$ cat config.mk
export PLATFORM = ihp-sg13g2
export DESIGN_NAME = cam_capture_dec
export DESIGN_NICKNAME = d
export VERILOG_FILES = /design/src/rtl/cam_capture_dec.sv
export SDC_FILE = /design/constraint.sdc
export NUM_CORES = 1
export LEC_CHECK = 0
export BUFFER_PORTS_ARGS = -buffer_cell sg13g2_buf_2
export CAP_MARGIN = 0
export CORE_AREA = 35 35 154 157
export CTS_BUF_LIST = sg13g2_buf_8
export CTS_CLUSTER_DIAMETER = 120
export DETAILED_ROUTE_END_ITERATION = 10
export DIE_AREA = 0 0 189 192
export GPL_ROUTABILITY_DRIVEN = 0
export HOLD_SLACK_MARGIN = 0.1
export PLACE_DENSITY = 0.82
export SLEW_MARGIN = 10
export SYNTH_ARGS = -nofsm -noshare
export SYNTH_HDL_FRONTEND = slang
export SYNTH_SLANG_ARGS = --single-unit
$ cat constraint.sdc
create_clock -name clk -period 2.82 [get_ports clk]
set_input_delay 0.282 -clock clk [delete_from_list [all_inputs] [get_ports clk]]
set_output_delay 0.282 -clock clk [all_outputs]
set_load 0.05 [all_outputs]
$ cat src/rtl/cam_capture_dec.sv
// cam_capture_dec: camera byte-to-pixel capture stage with optional decimation.
// Oversamples the asynchronous camera pins on clk, assembles two-byte pixels
// (RGB444, RGB565 or YUV422 luma), keeps every C_DEC-th pixel/line and writes
// packed pixels to the frame buffer.
// Ports:
//   clk, rst            system clock, asynchronous active-high reset
//   pclk, href, vsync   camera byte clock, line valid, frame sync (async)
//   data                camera byte (async, valid at pclk rise)
//   fmt, swap_r_b       pixel format / red-blue swap, latched at frame start
//   enable              capture enable, sampled at frame start
//   addr, dout, we      frame buffer write port (we is a one-clk strobe)
//   frame_done          one-clk pulse at the end of a captured frame
//   line_err            one-clk pulse when a line's pixel count != C_IMG_COLS
module cam_capture_dec #(
  parameter int C_IMG_COLS = 160,
  parameter int C_IMG_ROWS = 120,
  parameter int C_DEC      = 1,
  parameter int C_NB_R     = 4,
  parameter int C_NB_G     = 4,
  parameter int C_NB_B     = 4,
  parameter int C_VS_FILT  = 4,
  localparam int C_NB_BUF  = C_NB_R + C_NB_G + C_NB_B,
  localparam int C_OCOLS   = C_IMG_COLS / C_DEC,
  localparam int C_OROWS   = C_IMG_ROWS / C_DEC,
  localparam int C_NB_ADDR = $clog2(C_OCOLS * C_OROWS)
) (
  input  logic                 clk,
  input  logic                 rst,
  input  logic                 pclk,
  input  logic                 href,
  input  logic                 vsync,
  input  logic [7:0]           data,
  input  logic [1:0]           fmt,
  input  logic                 swap_r_b,
  input  logic                 enable,
  output logic [C_NB_ADDR-1:0] addr,
  output logic [C_NB_BUF-1:0]  dout,
  output logic                 we,
  output logic                 frame_done,
  output logic                 line_err
);

  localparam int CW  = $clog2(C_IMG_COLS + 2);  // column counter saturates at COLS+1
  localparam int RW  = $clog2(C_IMG_ROWS + 1);  // row counter saturates at ROWS
  localparam int DSH = $clog2(C_DEC);
  localparam int VW  = $clog2(C_VS_FILT + 1);

  localparam logic [CW-1:0]        COLS_V  = CW'(C_IMG_COLS);
  localparam logic [CW-1:0]        COL_SAT = CW'(C_IMG_COLS + 1);
  localparam logic [CW-1:0]        DMASK_C = CW'(C_DEC - 1);
  localparam logic [CW-1:0]        OCOLS_C = CW'(C_OCOLS);
  localparam logic [RW-1:0]        ROWS_V  = RW'(C_IMG_ROWS);
  localparam logic [RW-1:0]        DMASK_R = RW'(C_DEC - 1);
  localparam logic [RW-1:0]        OROWS_R = RW'(C_OROWS);
  localparam logic [C_NB_ADDR-1:0] OCOLS_A = C_NB_ADDR'(C_OCOLS);
  localparam logic [VW-1:0]        VS_MAX  = VW'(C_VS_FILT);
  localparam logic [VW-1:0]        VS_THR  = VW'(C_VS_FILT - 1);

  typedef enum logic [1:0] {S_IDLE, S_VSYNC, S_ACTIVE, S_SKIP} state_t;
  state_t state_q, state_d;

  // input synchronisers: bit 0 = rg1 ... bit 2 = rg3
  logic [2:0] pclk_sr, href_sr, vs_sr;
  logic [7:0] data_rg1, data_rg2, data_rg3;
  logic       href_d;

  logic pclk_rise, href_rg3, vsync_rg3, href_fall;
  assign pclk_rise = pclk_sr[1] & ~pclk_sr[2];
  assign href_rg3  = href_sr[2];
  assign vsync_rg3 = vs_sr[2];
  assign href_fall = href_d & ~href_rg3;

  always_ff @(posedge clk or posedge rst) begin
    if (rst) begin
      pclk_sr  <= '0;
      href_sr  <= '0;
      vs_sr    <= '0;
      data_rg1 <= '0;
      data_rg2 <= '0;
      data_rg3 <= '0;
      href_d   <= 1'b0;
    end else begin
      pclk_sr  <= {pclk_sr[1:0], pclk};
      href_sr  <= {href_sr[1:0], href};
      vs_sr    <= {vs_sr[1:0], vsync};
      data_rg1 <= data;
      data_rg2 <= data_rg1;
      data_rg3 <= data_rg2;
      href_d   <= href_rg3;
    end
  end

  // vsync glitch filter: vs_cnt holds the number of preceding consecutive
  // high samples, so vs_ok marks the C_VS_FILT-th one and stays high after.
  logic [VW-1:0] vs_cnt;
  logic          vs_ok;
  assign vs_ok = vsync_rg3 && (vs_cnt >= VS_THR);

  always_ff @(posedge clk or posedge rst) begin
    if (rst)                  vs_cnt <= '0;
    else if (!vsync_rg3)      vs_cnt <= '0;
    else if (vs_cnt != VS_MAX) vs_cnt <= vs_cnt + VW'(1);
  end

  // frame FSM
  logic frame_end, cfg_load;

  always_ff @(posedge clk or posedge rst) begin
    if (rst) state_q <= S_IDLE;
    else     state_q <= state_d;
  end

  always_comb begin
    state_d   = state_q;
    frame_end = 1'b0;
    cfg_load  = 1'b0;
    case (state_q)
      S_IDLE:  if (vs_ok) state_d = S_VSYNC;
      S_VSYNC: if (!vsync_rg3) begin
        cfg_load = 1'b1;
        state_d  = enable ? S_ACTIVE : S_SKIP;
      end
      S_ACTIVE: if (vs_ok) begin
        frame_end = 1'b1;
        state_d   = S_VSYNC;
      end
      S_SKIP:  if (vs_ok) state_d = S_VSYNC;
      default: state_d = S_IDLE;
    endcase
  end

  // pixel formatting from stored byte0 and the current (byte1) sample
  logic [1:0]          fmt_q;
  logic                swap_q;
  logic [7:0]          b0_q;
  logic [4:0]          r5, b5, rs, bs;
  logic [5:0]          g6;
  logic [C_NB_BUF-1:0] rgb_pix, gray_pix, pix;

  always_comb begin
    if (fmt_q == 2'b00) begin
      r5 = {b0_q[3:0], 1'b0};
      g6 = {data_rg3[7:4], 2'b00};
      b5 = {data_rg3[3:0], 1'b0};
    end else begin
      r5 = b0_q[7:3];
      g6 = {b0_q[2:0], data_rg3[7:5]};
      b5 = data_rg3[4:0];
    end
    rs      = swap_q ? b5 : r5;
    bs      = swap_q ? r5 : b5;
    rgb_pix = {C_NB_R'(rs >> (5 - C_NB_R)), C_NB_G'(g6 >> (6 - C_NB_G)),
               C_NB_B'(bs >> (5 - C_NB_B))};
    pix     = fmt_q[1] ? gray_pix : rgb_pix;
  end

  if (C_NB_BUF <= 8) begin : g_gray_msb
    assign gray_pix = C_NB_BUF'(b0_q >> (8 - C_NB_BUF));
  end else begin : g_gray_ext
    assign gray_pix = {{(C_NB_BUF - 8){1'b0}}, b0_q};
  end

  // line/frame counters; base holds (row/C_DEC)*C_OCOLS, advanced once per
  // line end so a short or long line never shifts later lines.
  logic [CW-1:0]        col;
  logic [RW-1:0]        row, row_nx;
  logic [C_NB_ADDR-1:0] base;
  logic                 tog, keep, adv;

  assign row_nx = row + RW'(1);
  assign keep   = ((col & DMASK_C) == '0) && ((row & DMASK_R) == '0) &&
                  ((col >> DSH) < OCOLS_C) && ((row >> DSH) < OROWS_R);
  assign adv    = ((row_nx & DMASK_R) == '0) && ((row_nx >> DSH) < OROWS_R);

  always_ff @(posedge clk or posedge rst) begin
    if (rst) begin
      addr       <= '0;
      dout       <= '0;
      we         <= 1'b0;
      frame_done <= 1'b0;
      line_err   <= 1'b0;
      fmt_q      <= '0;
      swap_q     <= 1'b0;
      b0_q       <= '0;
      col        <= '0;
      row        <= '0;
      base       <= '0;
      tog        <= 1'b0;
    end else begin
      we         <= 1'b0;
      line_err   <= 1'b0;
      frame_done <= frame_end;
      if (cfg_load) begin
        fmt_q  <= fmt;
        swap_q <= swap_r_b;
      end
      // a frame end (vs_ok) overrides any line end or pixel in the same cycle
      if (state_q != S_ACTIVE || vs_ok) begin
        col  <= '0;
        row  <= '0;
        base <= '0;
        tog  <= 1'b0;
      end else if (href_fall) begin
        line_err <= (col != COLS_V);
        if (row != ROWS_V) begin
          row <= row_nx;
          if (adv) base <= base + OCOLS_A;
        end
        col <= '0;
        tog <= 1'b0;
      end else if (href_rg3 && pclk_rise) begin
        if (!tog) begin
          b0_q <= data_rg3;
          tog  <= 1'b1;
        end else begin
          tog <= 1'b0;
          if (keep) begin
            we   <= 1'b1;
            addr <= base + C_NB_ADDR'(col >> DSH);
            dout <= pix;
          end
          if (col != COL_SAT) col <= col + CW'(1);
        end
      end
    end
  end

endmodule
Yosys cells after proc, flatten, opt, wreduce, memory -nomap -nowiden
Index checks and enable logic that the tools add are counted.
{"block": "totals", "n_memories": 0, "regBits": 111, "out_inout_bits": 30, "rom_bits": 0, "inputBits": 17, "elab_cells": 106, "latch_bits": 0, "mem_bits_rw": 0}
{"block": "classes", "shifts": 0, "eq_ne": 11, "mux": 39, "addsub": 5, "bitwise_logic": 7, "n_mul": 0, "n_reduce_logical": 19, "n_div": 0, "magnitude_cmp": 4}
{"operator": "$mux 15", "count": 4}
{"operator": "$mux 8", "count": 5}
{"operator": "$mux 7", "count": 3}
{"operator": "$mux 5", "count": 4}
{"operator": "$mux 1", "count": 16}
{"operator": "$ne 8x8->1 const B", "count": 2}
{"operator": "$add 15x8->15", "count": 1}
{"operator": "$add 15x8->15 const B", "count": 1}
{"operator": "$lt 7x7->1 const B", "count": 2}
{"operator": "$mux 12", "count": 1}
{"operator": "$reduce_bool 3->1", "count": 3}
{"operator": "$add 8x1->8 const B", "count": 1}
{"operator": "$lt 8x8->1 const B", "count": 1}
{"operator": "$add 7x1->7 const B", "count": 1}
{"operator": "$ne 7x7->1 const B", "count": 1}
{"operator": "$mux 3", "count": 2}
{"operator": "$mux 6", "count": 1}
{"operator": "$reduce_and 3->1", "count": 2}
{"operator": "$reduce_bool 2->1", "count": 3}
{"operator": "$not 1->1", "count": 5}
{"operator": "$reduce_and 5->1", "count": 1}
{"operator": "$eq 2x2->1 const B", "count": 2}
{"operator": "$logic_not 2->1", "count": 2}
{"operator": "$mux 2", "count": 2}
{"operator": "other kinds (13)", "count": 19}

Depth between registers and ports, before layout
Gate-level depths: netlist of the first run.
{"block": "logic_depth", "ltp_word": 7, "ltp_mapped": 7, "mapped_depth_nobuf": 5}

Worst setup path after synthesis of the first run
Ideal clock, no wire load.
{"block": "synth_path", "kind": "register to register", "from": "reg row[0]", "to": "reg base[9]", "path_stages_with_launch": 7, "period_less_slack_ns": 1.136, "n_path_buf": 1, "required_ns": 2.694, "arrival_ns": 1.010, "setup_ns": 0.126, "setup_slack_ns": 1.684, "cell_sequence": "dfrbpq_1 nand3_1 xnor2_1 a221oi_1 buf_2 nand3_1 a21oi_1"}
{"block": "synth_between", "elab_chain_cells": 4, "word_cells_on_any_way": 6, "cone_classes": "1 x add/sub; 1 x order compare; 1 x eq/ne; 3 x reduce/logical"}
{"item": "start: declaration", "line_no": "166", "rtl": "logic [RW-1:0] row, row_nx;"}
{"item": "start signal: assignment", "line_no": "206", "rtl": "row <= row_nx;"}
{"item": "$add 7x1->7", "line_no": "170", "rtl": "assign row_nx = row + RW'(1);"}
{"item": "$lt 7x7->1", "line_no": "173", "rtl": "assign adv = ((row_nx & DMASK_R) == '0) && ((row_nx >> DSH) < OROWS_R);"}
{"item": "$reduce_bool 2->1 (no source line)"}
{"item": "$reduce_and 3->1 (no source line) (*)"}
{"item": "end signal: assignment", "line_no": "207", "rtl": "if (adv) base <= base + OCOLS_A;"}
{"item": "end: declaration", "line_no": "167", "rtl": "logic [C_NB_ADDR-1:0] base;"}
Mark *: on every way between the ends. The rest lies on a longest branch, timed or not.
A chain may end at the register's enable or synchronous reset.

Worst setup path in the final report of the first run
{"block": "layout_path", "from": "reg href_sr[2]", "to": "reg dout[7]"}
{"block": "layout_between", "elab_chain_cells": 4, "word_cells_on_any_way": 5, "cone_classes": "3 x bitwise; 2 x reduce/logical"}
{"item": "start: declaration", "line_no": "63", "rtl": "logic [2:0] pclk_sr, href_sr, vs_sr;"}
{"item": "start signal: assignment", "line_no": "84", "rtl": "href_sr <= {href_sr[1:0], href};"}
{"item": "$not 1->1", "line_no": "71", "rtl": "assign href_fall = href_d & ~href_rg3;"}
{"item": "$and 1x1->1", "line_no": "71"}
{"item": "$not 1->1 (no source line)"}
{"item": "$reduce_and 5->1 (no source line) (*)"}
{"item": "end signal: assignment", "line_no": "220", "rtl": "dout <= pix;"}
{"item": "end: declaration", "line_no": "37", "rtl": "output logic [C_NB_BUF-1:0] dout,"}
Marked as above.

==> flow_summary.yaml, run 1 <==
status:
  status: "complete, but fails checks"
  violations: "fanout limit"
logic_synthesis:
  postSynthNetCount: 403
  yosys_warnings: 1
  yosys.cell_types.count: 28
  syn-instance-count: 386
  avgSynthCellArea_um2: 21.25
  yosys_register_bits: 106
  syn_area_um2: 8201
  synth-seq-area-share_pct: 63.32
pwr:
  p_sw_share_pct: 19.98
  ir_drop_uv: 6822
  pwr-share-seq_pct: 62.4
  switching_power_w: 0.0007469
  p_clk_share_pct: 21.2
  p_per_area_nw_per_um2: 407.6
  pwr-share-comb_pct: 16.4
  cellLeakagePower_nw: 349.6
  p_int_w: 0.002990
detailed_routing:
  metal2_length_mm: 6.397
  drc: 0
  vias: 2923
  drt_iter0_drc: 154
  wl_metal4_um: 155
  ant_nets: 0
  wl_per_cell_um: 25.67
  routed_via_density: 6.167
  routed-wl-metal3_mm: 5.614
  routed_wirelength_mm: 12.17
  firstDrtPassIters: 4
  route.top_layer_used: "Metal4"
worst_setup_path:
  startpoint: "href_sr[2]"
  crit_arrival_ns: 1.72
  r2r_start: "href_sr[2]"
  critical_path.max_fanout: 8
  crit_path_start_kind: "register"
  crit_path_end_kind: "register"
  crit_type: "reg2reg"
  required_ns: 2.91
clock_tree:
  cts.clk_slew.worst_paths_ns: 0.03
  htreeDepth: 4
  clockRootBuffer: "buf_8"
  cts_buffers: 17
  ctsLongestPathBuffers: 2
  clkSinkCount: 106
  hold_buffers: 0
  cts_setup_buffers: 0
  post_cts_resize_count: 0
  cts_tree: "done"
  worstSkewPairLatency_ns: 0.23
sta:
  rsz0062_at_grt: "false"
  fin_crit_ns: 1.624
  hold_violations: 0
  setup_tns_ns: 0
  slew_violations: 0
  finalCritPeriodShare_pct: 57.58
  max-slew-margin-rel_pct: 79.96
  setup_viol: 0
  timing.fmax_mhz: 615.8
  drv_fanout: 1
  skew_ns: 0.004416
  tightest_slew_ns: 0.5024
placement:
  port_buffers: 46
  dp_cells: 451
  placedInstanceArea_um2: 8735
  dp_hpwl_mm: 9.267
die:
  die_h_um: 192
  die-width_um: 189
  die_area_um2: 36290
  ios: 47
  rows: 31
  start_util_pct: 59.03
  core_um2: 13890
  nWellTaps: 0
layout:
  final_util_pct: 65.99
  diodes: 0
  multiInputGateArea_um2: 2789
  nNetsFinal: 487
  final_area_um2: 9168
  area_growth_pct: 11.79
  drive_above_1_share_pct: 13.92
  fill_cells: 655
  final_cells: 474
  register_area_um2: 5193
grt:
  grt_pass1_wl_mm: 19.81
  overflow: 0
  antenna_found_initial: 0
  grt_start_max_net_pins: 17
  track_usage_pct: 4.716
  grt_pass1_vias: 3179
job:
  maxCapViolCount: 0
min_path:
  hold_start: "href"
  hold_class: "in2reg"
## cell families (layout without fill, tap and decap cells)
| kind of cell | Yosys count | in the layout | share of synthesized area [%] |
|---|---|---|---|
| mux | 22 | 22 | 6.814 |
| compound gates | 65 | 65 | 7.898 |
| flops | 106 | 106 | 63.32 |
| xor+xnor | 31 | 31 | 5.487 |
| buf+inv | 31 | 119 | 2.677 |
| simple gates | 131 | 131 | 13.81 |
## metrics by stage
stage | hold WS (ns) | setup WS, ns | power [W]
2_1_floorplan | 0.1836 | 0.5083 | 0.002830
4_1_cts | 0.1231 | 1.193 | 0.003760
3_3_place_gp | 0.1838 | 1.289 | 0.002944
6_report | 0.1384 | 1.196 | 0.003737
3_5_place_dp | 0.1842 | 1.210 | 0.002962
5_1_grt | 0.1143 | 1.003 | 0.003879
## final cells by class
cell class	instances	share of cell area [%]
sequential	106	56.64
multi-input combinational	249	30.42
timing repair buffer	81	7.322
clock buffer	17	4.374
inverter	15	0.8906
clock inverter	6	0.3562
## cells in the mapped netlist
cell	number	area share, %
a21o_1	10	1.5
inv_1	15	1.0
and4_2	1	0.20
mux2_1	14	3.1
nand4_1	7	0.93
o21ai_1	26	2.9
buf_2	8	0.88
nand2_1	42	3.7
dfrbpq_1	106	63
nand3_1	13	1.4
nor2_2	1	0.13
xor2_1	9	1.6
nor4_2	1	0.27
nand2b_1	11	1.2
and2_1	5	0.55
or2_1	2	0.22
a21oi_1	25	2.8
nor3_1	3	0.33
xnor2_1	22	3.9
buf_4	1	0.18
nand3b_1	6	0.93
a221oi_1	4	0.71
nor4_1	1	0.13
mux4_1	8	3.7
buf_1	7	0.62
nor2_1	27	2.4
nor2b_1	8	0.88
and3_1	3	0.46
## state kept, by name, summed over array words and instances (netlist names), 7 cells and up
signal / cells
row: 7
data_rg1: 8
dout: 12
addr: 15
data_rg3: 8
b0_q: 8
data_rg2: 8
base: 10
col: 8
## power by group through the flow
stage                     Combinational [W]  Clock (W)  Sequential [W]
after CTS                          0.000616   0.000811         0.00233
after floorplan                    0.000460          0         0.00237
after global placement             0.000599          0         0.00234
after detailed placement           0.000611          0         0.00235
final                              0.000613   0.000792         0.00233
after global routing               0.000670   0.000861         0.00235
## worst paths after layout
path	endpoint	cells past startpoint	slack (ns)
worst max register to register	dout[7]	7	1.20
worst min-delay path	href_sr[0]	1	0.14
worst max-delay path	dout[7]	7	1.20
max in group asynchronous	base[14]	5	1.68
worst min register to register	data_rg3[4]	0	0.19
min in group asynchronous	data_rg3[2]	2	0.42
## cells in the final DEF (no fill, tap or decap)
| cell | count |
|---|---|
| a221oi_1 | 4 |
| nor2_2 | 1 |
| inv_1 | 21 |
| xor2_1 | 9 |
| o21ai_1 | 26 |
| buf_2 | 46 |
| nor4_2 | 1 |
| nand3_1 | 13 |
| mux4_1 | 8 |
| nand2_1 | 42 |
| nand2b_1 | 11 |
| a21oi_1 | 25 |
| buf_8 | 17 |
| nand3b_1 | 6 |
| nor2_1 | 27 |
| nor4_1 | 1 |
| and4_2 | 1 |
| dfrbpq_1 | 106 |
| nand4_1 | 7 |
| buf_1 | 35 |
| mux2_1 | 14 |
| or2_1 | 2 |
| and2_1 | 5 |
| nor2b_1 | 8 |
| xnor2_1 | 22 |
| nor3_1 | 3 |
| a21o_1 | 10 |
| and3_1 | 3 |
## metal layers
layer,up-vias,track usage (%)
Metal1,1581,-
Metal2,1309,11.37
Metal3,33,7.852
Metal4,0,0
Metal5,-,0
## critical path, cell delays in order, from the launching register on
cell      delay, ns
dfrbpq_1       0.21
nand3b_1       0.23
nor2_2         0.16
nand4_1        0.26
buf_1          0.20
buf_1          0.16
buf_1          0.15
o21ai_1        0.12
Note: power is estimated with default switching activity, not from simulation.
==> run 2: changes to the inputs <==
- CORE_AREA: 35 35 154 157 -> 35 35 161 164
- DIE_AREA: 0 0 189 192 -> 0 0 196 199
- PLACE_DENSITY: 0.82 -> 0.77
- clock period: 2.82 -> 1.34 ns (I/O delays scaled with it)
==> run 2 against run 1 <==
  * The flow still finishes with violations (fanout limit)
  * Final area rose by 5.0%
  * Critical path type unchanged
  * Via count rose by 3.3%
  * Clock skew increased by 0.0018 ns
  * Critical endpoint is now col[7]
  * Total power increased by 110%
  * Clock power grew 110%
  * Flip-flop and latch count did not move
  * Non-clock buffer count grew 30
  * Maximum frequency is 30% higher
  * Setup slack worse by 1.1 ns
  * Sequential share of layout area decreased by 2.6 points
  * Wire length is 3.3% higher
==> flow_summary.yaml, run 2 (synthesis gave the netlist of run 1 again) <==
placement:
  port_buffers: 46
  dp_hpwl_mm: 9.511
  dpl_worst_slack_ns: 0.1137
detailed_routing:
  vias: 3019
  drt_iter0_drc: 162
  metal2_length_mm: 6.834
  wl_metal4_um: 72
  wl_per_cell_um: 24.94
  ant_nets: 0
  drc: 0
  firstDrtPassIters: 4
  routed-wl-metal3_mm: 5.664
  routed_via_density: 5.990
  routed_wirelength_mm: 12.57
clock_tree:
  worstSkewPairLatency_ns: 0.23
  htreeDepth: 4
  ctsLongestPathBuffers: 2
  cts.clk_slew.worst_paths_ns: 0.03
  clockRootBuffer: "buf_8"
  cts_buffers: 17
  clkSinkCount: 106
  cts_tree: "done"
sta:
  finalCritPeriodShare_pct: 92.98
  timing.fmax_mhz: 802.6
  fin_crit_ns: 1.246
  setup_viol: 0
  rsz0062_at_grt: "true"
  hold_violations: 0
  setup_tns_ns: 0
  fin_ws_ns: 0.09402
  slew_violations: 0
  max-slew-margin-rel_pct: 90.53
  tightest_slew_ns: 0.2373
  skew_ns: 0.006173
  drv_fanout: 1
worst_setup_path:
  crit_type: "reg2reg"
  required_ns: 1.44
  critical_path.max_fanout: 5
  crit_arrival_ns: 1.35
  crit_path_end_kind: "register"
  crit_path_start_kind: "register"
  reg2reg_depth: 5
die:
  die-width_um: 196
  start_util_pct: 52.28
  die_area_um2: 39000
  nWellTaps: 0
  ios: 47
  core_um2: 15690
  die_h_um: 199
  rows: 33
status:
  violations: "fanout limit"
  status: "complete, but fails checks"
pwr:
  cellLeakagePower_nw: 447.5
  ir_drop_uv: 8947
  power_w: 0.007921
  p_per_area_nw_per_um2: 823.1
layout:
  nNetsFinal: 517
  drive_above_1_share_pct: 16.47
  reg_top3: "addr: 15 flops, dout: 12 flops, base: 10 flops"
  final_util_pct: 61.35
  area_growth_pct: 17.35
  largest_reg_flops: 15
  final_common_cell: "dfrbpq_1"
  layout_common_cells: "dfrbpq_1 (104), buf_2 (52), nand2_1 (42), buf_1 (37), nor2_1 (27)"
  top_register: "addr"
  diodes: 0
grt:
  track_usage_pct: 4.472
  grt_start_max_net_pins: 17
  overflow: 0
  antenna_found_initial: 0
  grt_pass1_wl_mm: 20.47
  grt_pass1_vias: 3241
job:
  maxCapViolCount: 0
min_path:
  hold_depth: 3
  hold_class: "in2reg"
-- run 2: cell types whose count changed in the layout (fill, tap and decap cells not counted), moves of 2 or more --
cell,delta
buf_1,+2
dfrbpq_1,-2
dfrbpq_2,+2
buf_2,+6
buf_4,+4
buf_8,+4
dlygate4sd3_1,+14
-- run 2: timing repair --
action,4_1_cts,5_1_grt
hold buffers,14,0
gates resized for setup,0,10
setup buffers,0,2
endpoints found under the hold margin,14,0
endpoints found under the setup margin,0,19
-- run 2: area by class of cell --
cell class	count	area, um^2
timing repair buffer	111	1121
sequential	106	5196
inverter	15	83.46
multi-input combinational	249	2789
fill	748	6064
clock inverter	6	32.66
clock buffer	17	401.0
-- run 2: per-stage QoR --
stage          area, um^2  hold slack [ns]  std cells
3_3_place_gp         8891           0.1838        465
4_1_cts              9553           0.1329        502
6_report             9624           0.1446        504
5_1_grt              9624           0.1266        504
3_5_place_dp         8891           0.1842        465
2_1_floorplan        8203           0.1662        386
-- run 2: worst paths after layout --
path / startpoint / end / slack [ns]
worst max-delay path: href_sr[2] / col[7] / 0.09
worst min-delay path: enable / state_q[0] / 0.14
worst max register to register: href_sr[2] / col[7] / 0.09
worst min register to register: data_rg2[3] / data_rg3[3] / 0.19
max in group asynchronous: rst / addr[5] / 0.67
min in group asynchronous: rst / dout[6] / 0.19
-- run 2: power by group --
| part | switching, W | internal, W | total [W] |
|---|---|---|---|
| Combinational | 0.000641 | 0.000692 | 0.00133 |
| Sequential | 0.000213 | 0.00471 | 0.00493 |
| Clock | 0.000721 | 0.000938 | 0.00166 |
-- run 2: worst max-delay path: stages (launching register included) --
cell      delay [ns]
dfrbpq_1        0.21
nand3b_1        0.22
nor4_2          0.28
nand4_1         0.21
xor2_1          0.14
nor2_1          0.06
-- run 2: layer usage --
layer	track usage (%)	part of all wire, %	vias up
Metal5	0	0	-
Metal4	0	0.57	0
Metal3	7.452	45	28
Metal2	10.77	54	1352
Metal1	-	-	1639
==> run 3: changes to the inputs <==
- CORE_AREA: 35 35 161 164 -> 35 35 165 168
- DIE_AREA: 0 0 196 199 -> 0 0 200 203
- PLACE_DENSITY: 0.77 -> 0.71
- TNS_END_PERCENT: not set -> 50
- clock period: 1.34 -> 1.2 ns (I/O delays scaled with it)
==> run 3 against run 2 <==
  * Global-route usage decreased by 0.21 points
  * Largest cell class unchanged
  * Final cell count is 4.8% higher
  * The flow still finishes with violations (fanout limit)
  * Wire length increased by 2.7%
  * Critical path type unchanged
==> flow_summary.yaml, run 3 (synthesis gave the netlist of run 1 again) <==
status:
  status: "complete, but fails checks"
  violations: "fanout limit"
grt:
  grt_use_metal2_pct: 10.09
  grt_pass1_wl_mm: 20.12
  track_usage_pct: 4.266
  overflow: 0
  antenna_found_initial: 0
  busiest_layer: "Metal2"
  grt_start_max_net_pins: 17
  grt_pass1_vias: 3181
  grt_use_metal4_pct: 0
  grt_util_metal3_pct: 7.221
sta:
  finalCritPeriodShare_pct: 99.07
  setup_viol: 0
  drv_fanout: 1
  timing.fmax_mhz: 841.2
  skew_ns: 0.004402
  fin_crit_ns: 1.189
  tightest_slew_ns: 0.2632
  max-slew-margin-rel_pct: 89.50
  setup_tns_ns: 0
  fin_ws_ns: 0.01117
  rsz0062_at_grt: "true"
  slew_violations: 0
  hold_violations: 0
  hold_ws_ns: 0.1325
worst_setup_path:
  max_stage_delay_ns: 0.20
  crit_arrival_ns: 1.28
  r2r_start: "vs_cnt[0]"
  critical_path.max_fanout: 8
  path_delay_family: "compound AO/OA/AOI/OAI gates"
  startpoint: "vs_cnt[0]"
  crit_path_end: "addr[5]"
  reg2reg_slack_ns: 0.01
  required_ns: 1.29
  crit_top_cell: "buf_4"
  reg2reg_depth: 7
  crit_type: "reg2reg"
  crit_path_end_kind: "register"
  crit_chain: "a21o_1, a221oi_1, nand4_1, buf_2, buf_4, buf_4, o21ai_1"
  path_buf_inv: 3
  crit_cells: 7
  crit_path_start_kind: "register"
  timing.rr.end: "addr[5]"
  slowest_stage: "a221oi_1"
layout:
  area_growth_pct: 20.58
  largest_reg_flops: 15
  fill_cells: 837
  top_register: "addr"
  layout_common_cells: "dfrbpq_1 (106), buf_1 (56), buf_2 (52), nand2_1 (41), nor2_1 (27)"
  final_common_cell: "dfrbpq_1"
  reg_top3: "addr: 15 flops, dout: 12 flops, base: 10 flops"
  register_area_um2: 5193
  multiInputGateArea_um2: 2798
  nNetsFinal: 541
  diodes: 0
  drive_above_1_share_pct: 16.67
die:
  die_area_um2: 40600
  nWellTaps: 0
  die_h_um: 203
  core_um2: 16660
  start_util_pct: 49.24
  ios: 47
  rows: 34
  die-width_um: 200
detailed_routing:
  routed_via_density: 5.947
  routed_wirelength_mm: 12.91
  drt_iter0_drc: 164
  drc: 0
  vias: 3140
  wl_per_cell_um: 24.46
  firstDrtPassIters: 4
  ant_nets: 0
clock_tree:
  cts_buffers: 17
  ctsLongestPathBuffers: 2
  cts.clk_slew.worst_paths_ns: 0.03
  worstSkewPairLatency_ns: 0.23
  cts_tree: "done"
  htreeDepth: 4
  clockRootBuffer: "buf_8"
  clkSinkCount: 106
pwr:
  power_w: 0.008945
  ir_drop_uv: 6911
  p_per_area_nw_per_um2: 904.6
  cellLeakagePower_nw: 485.9
placement:
  dp_hpwl_mm: 9.683
  port_buffers: 46
  dpl_worst_slack_ns: -0.07346
job:
  maxCapViolCount: 0
min_path:
  hold_class: "in2reg"
  hold_start: "enable"
## run 3: changes by cell type in the layout (fill, tap and decap cells not counted), moves of 2 or more
cell	previous run	this run
dfrbpq_1	104	106
buf_8	21	26
dfrbpq_2	2	0
buf_1	37	56
## run 3: per-layer routing
metal	up-vias	share of wire [%]	wire length, um
Metal1	1700	-	-
Metal2	1394	52	6655
Metal3	46	47	6065
Metal4	0	1.5	192
Metal5	-	0	0
## run 3: layout make-up
cell class / instances / share of cell area (%)
repair buffers: 135 / 13.93
multi-input cells: 249 / 28.29
clock inverters: 6 / 0.3303
inverters: 15 / 0.8807
clock buffers: 17 / 4.055
flip-flops and latches: 106 / 52.51
## run 3: power by group
| part | total [W] | switching, W | internal (W) |
|---|---|---|---|
| registers | 0.00546 | 0.000202 | 0.00526 |
| clock network | 0.00187 | 0.000821 | 0.00105 |
| logic | 0.00161 | 0.000786 | 0.000826 |
## run 3: worst reg2reg max path: stages (launching register included)
cell and delay [ns]:
dfrbpq_1 0.18, a21o_1 0.13, a221oi_1 0.20, nand4_1 0.13, buf_2 0.13, buf_4 0.10
buf_4 0.09, o21ai_1 0.10
## run 3: metrics by stage
| stage | cells | util (%) | instance area (um^2) |
|---|---|---|---|
| after detailed placement | 479 | 54.24 | 9034 |
| after global routing | 528 | 59.37 | 9888 |
| after CTS | 523 | 58.54 | 9751 |
| after floorplan | 386 | - | 8207 |
| final | 528 | 59.37 | 9888 |
| after global placement | 479 | 54.24 | 9034 |
## run 3: how the worst min path moves through the flow
stage	to	cells past startpoint
2_1_floorplan	data_rg1[0]	0
3_3_place_gp	pclk_sr[1]	0
3_5_place_dp	data_rg2[5]	0
4_1_cts	state_q[0]	3
5_1_grt	data_rg1[6]	2
6_report	state_q[0]	3
## run 3: repair_timing
| item | CTS | global route |
|---|---|---|
| pin swaps | 2 | 17 |
| gates resized for setup | 1 | 14 |
| hold endpoints to repair | 14 | 0 |
| hold buffers | 14 | 0 |
| setup endpoints to repair | 24 | 33 |
| setup buffers | 7 | 6 |
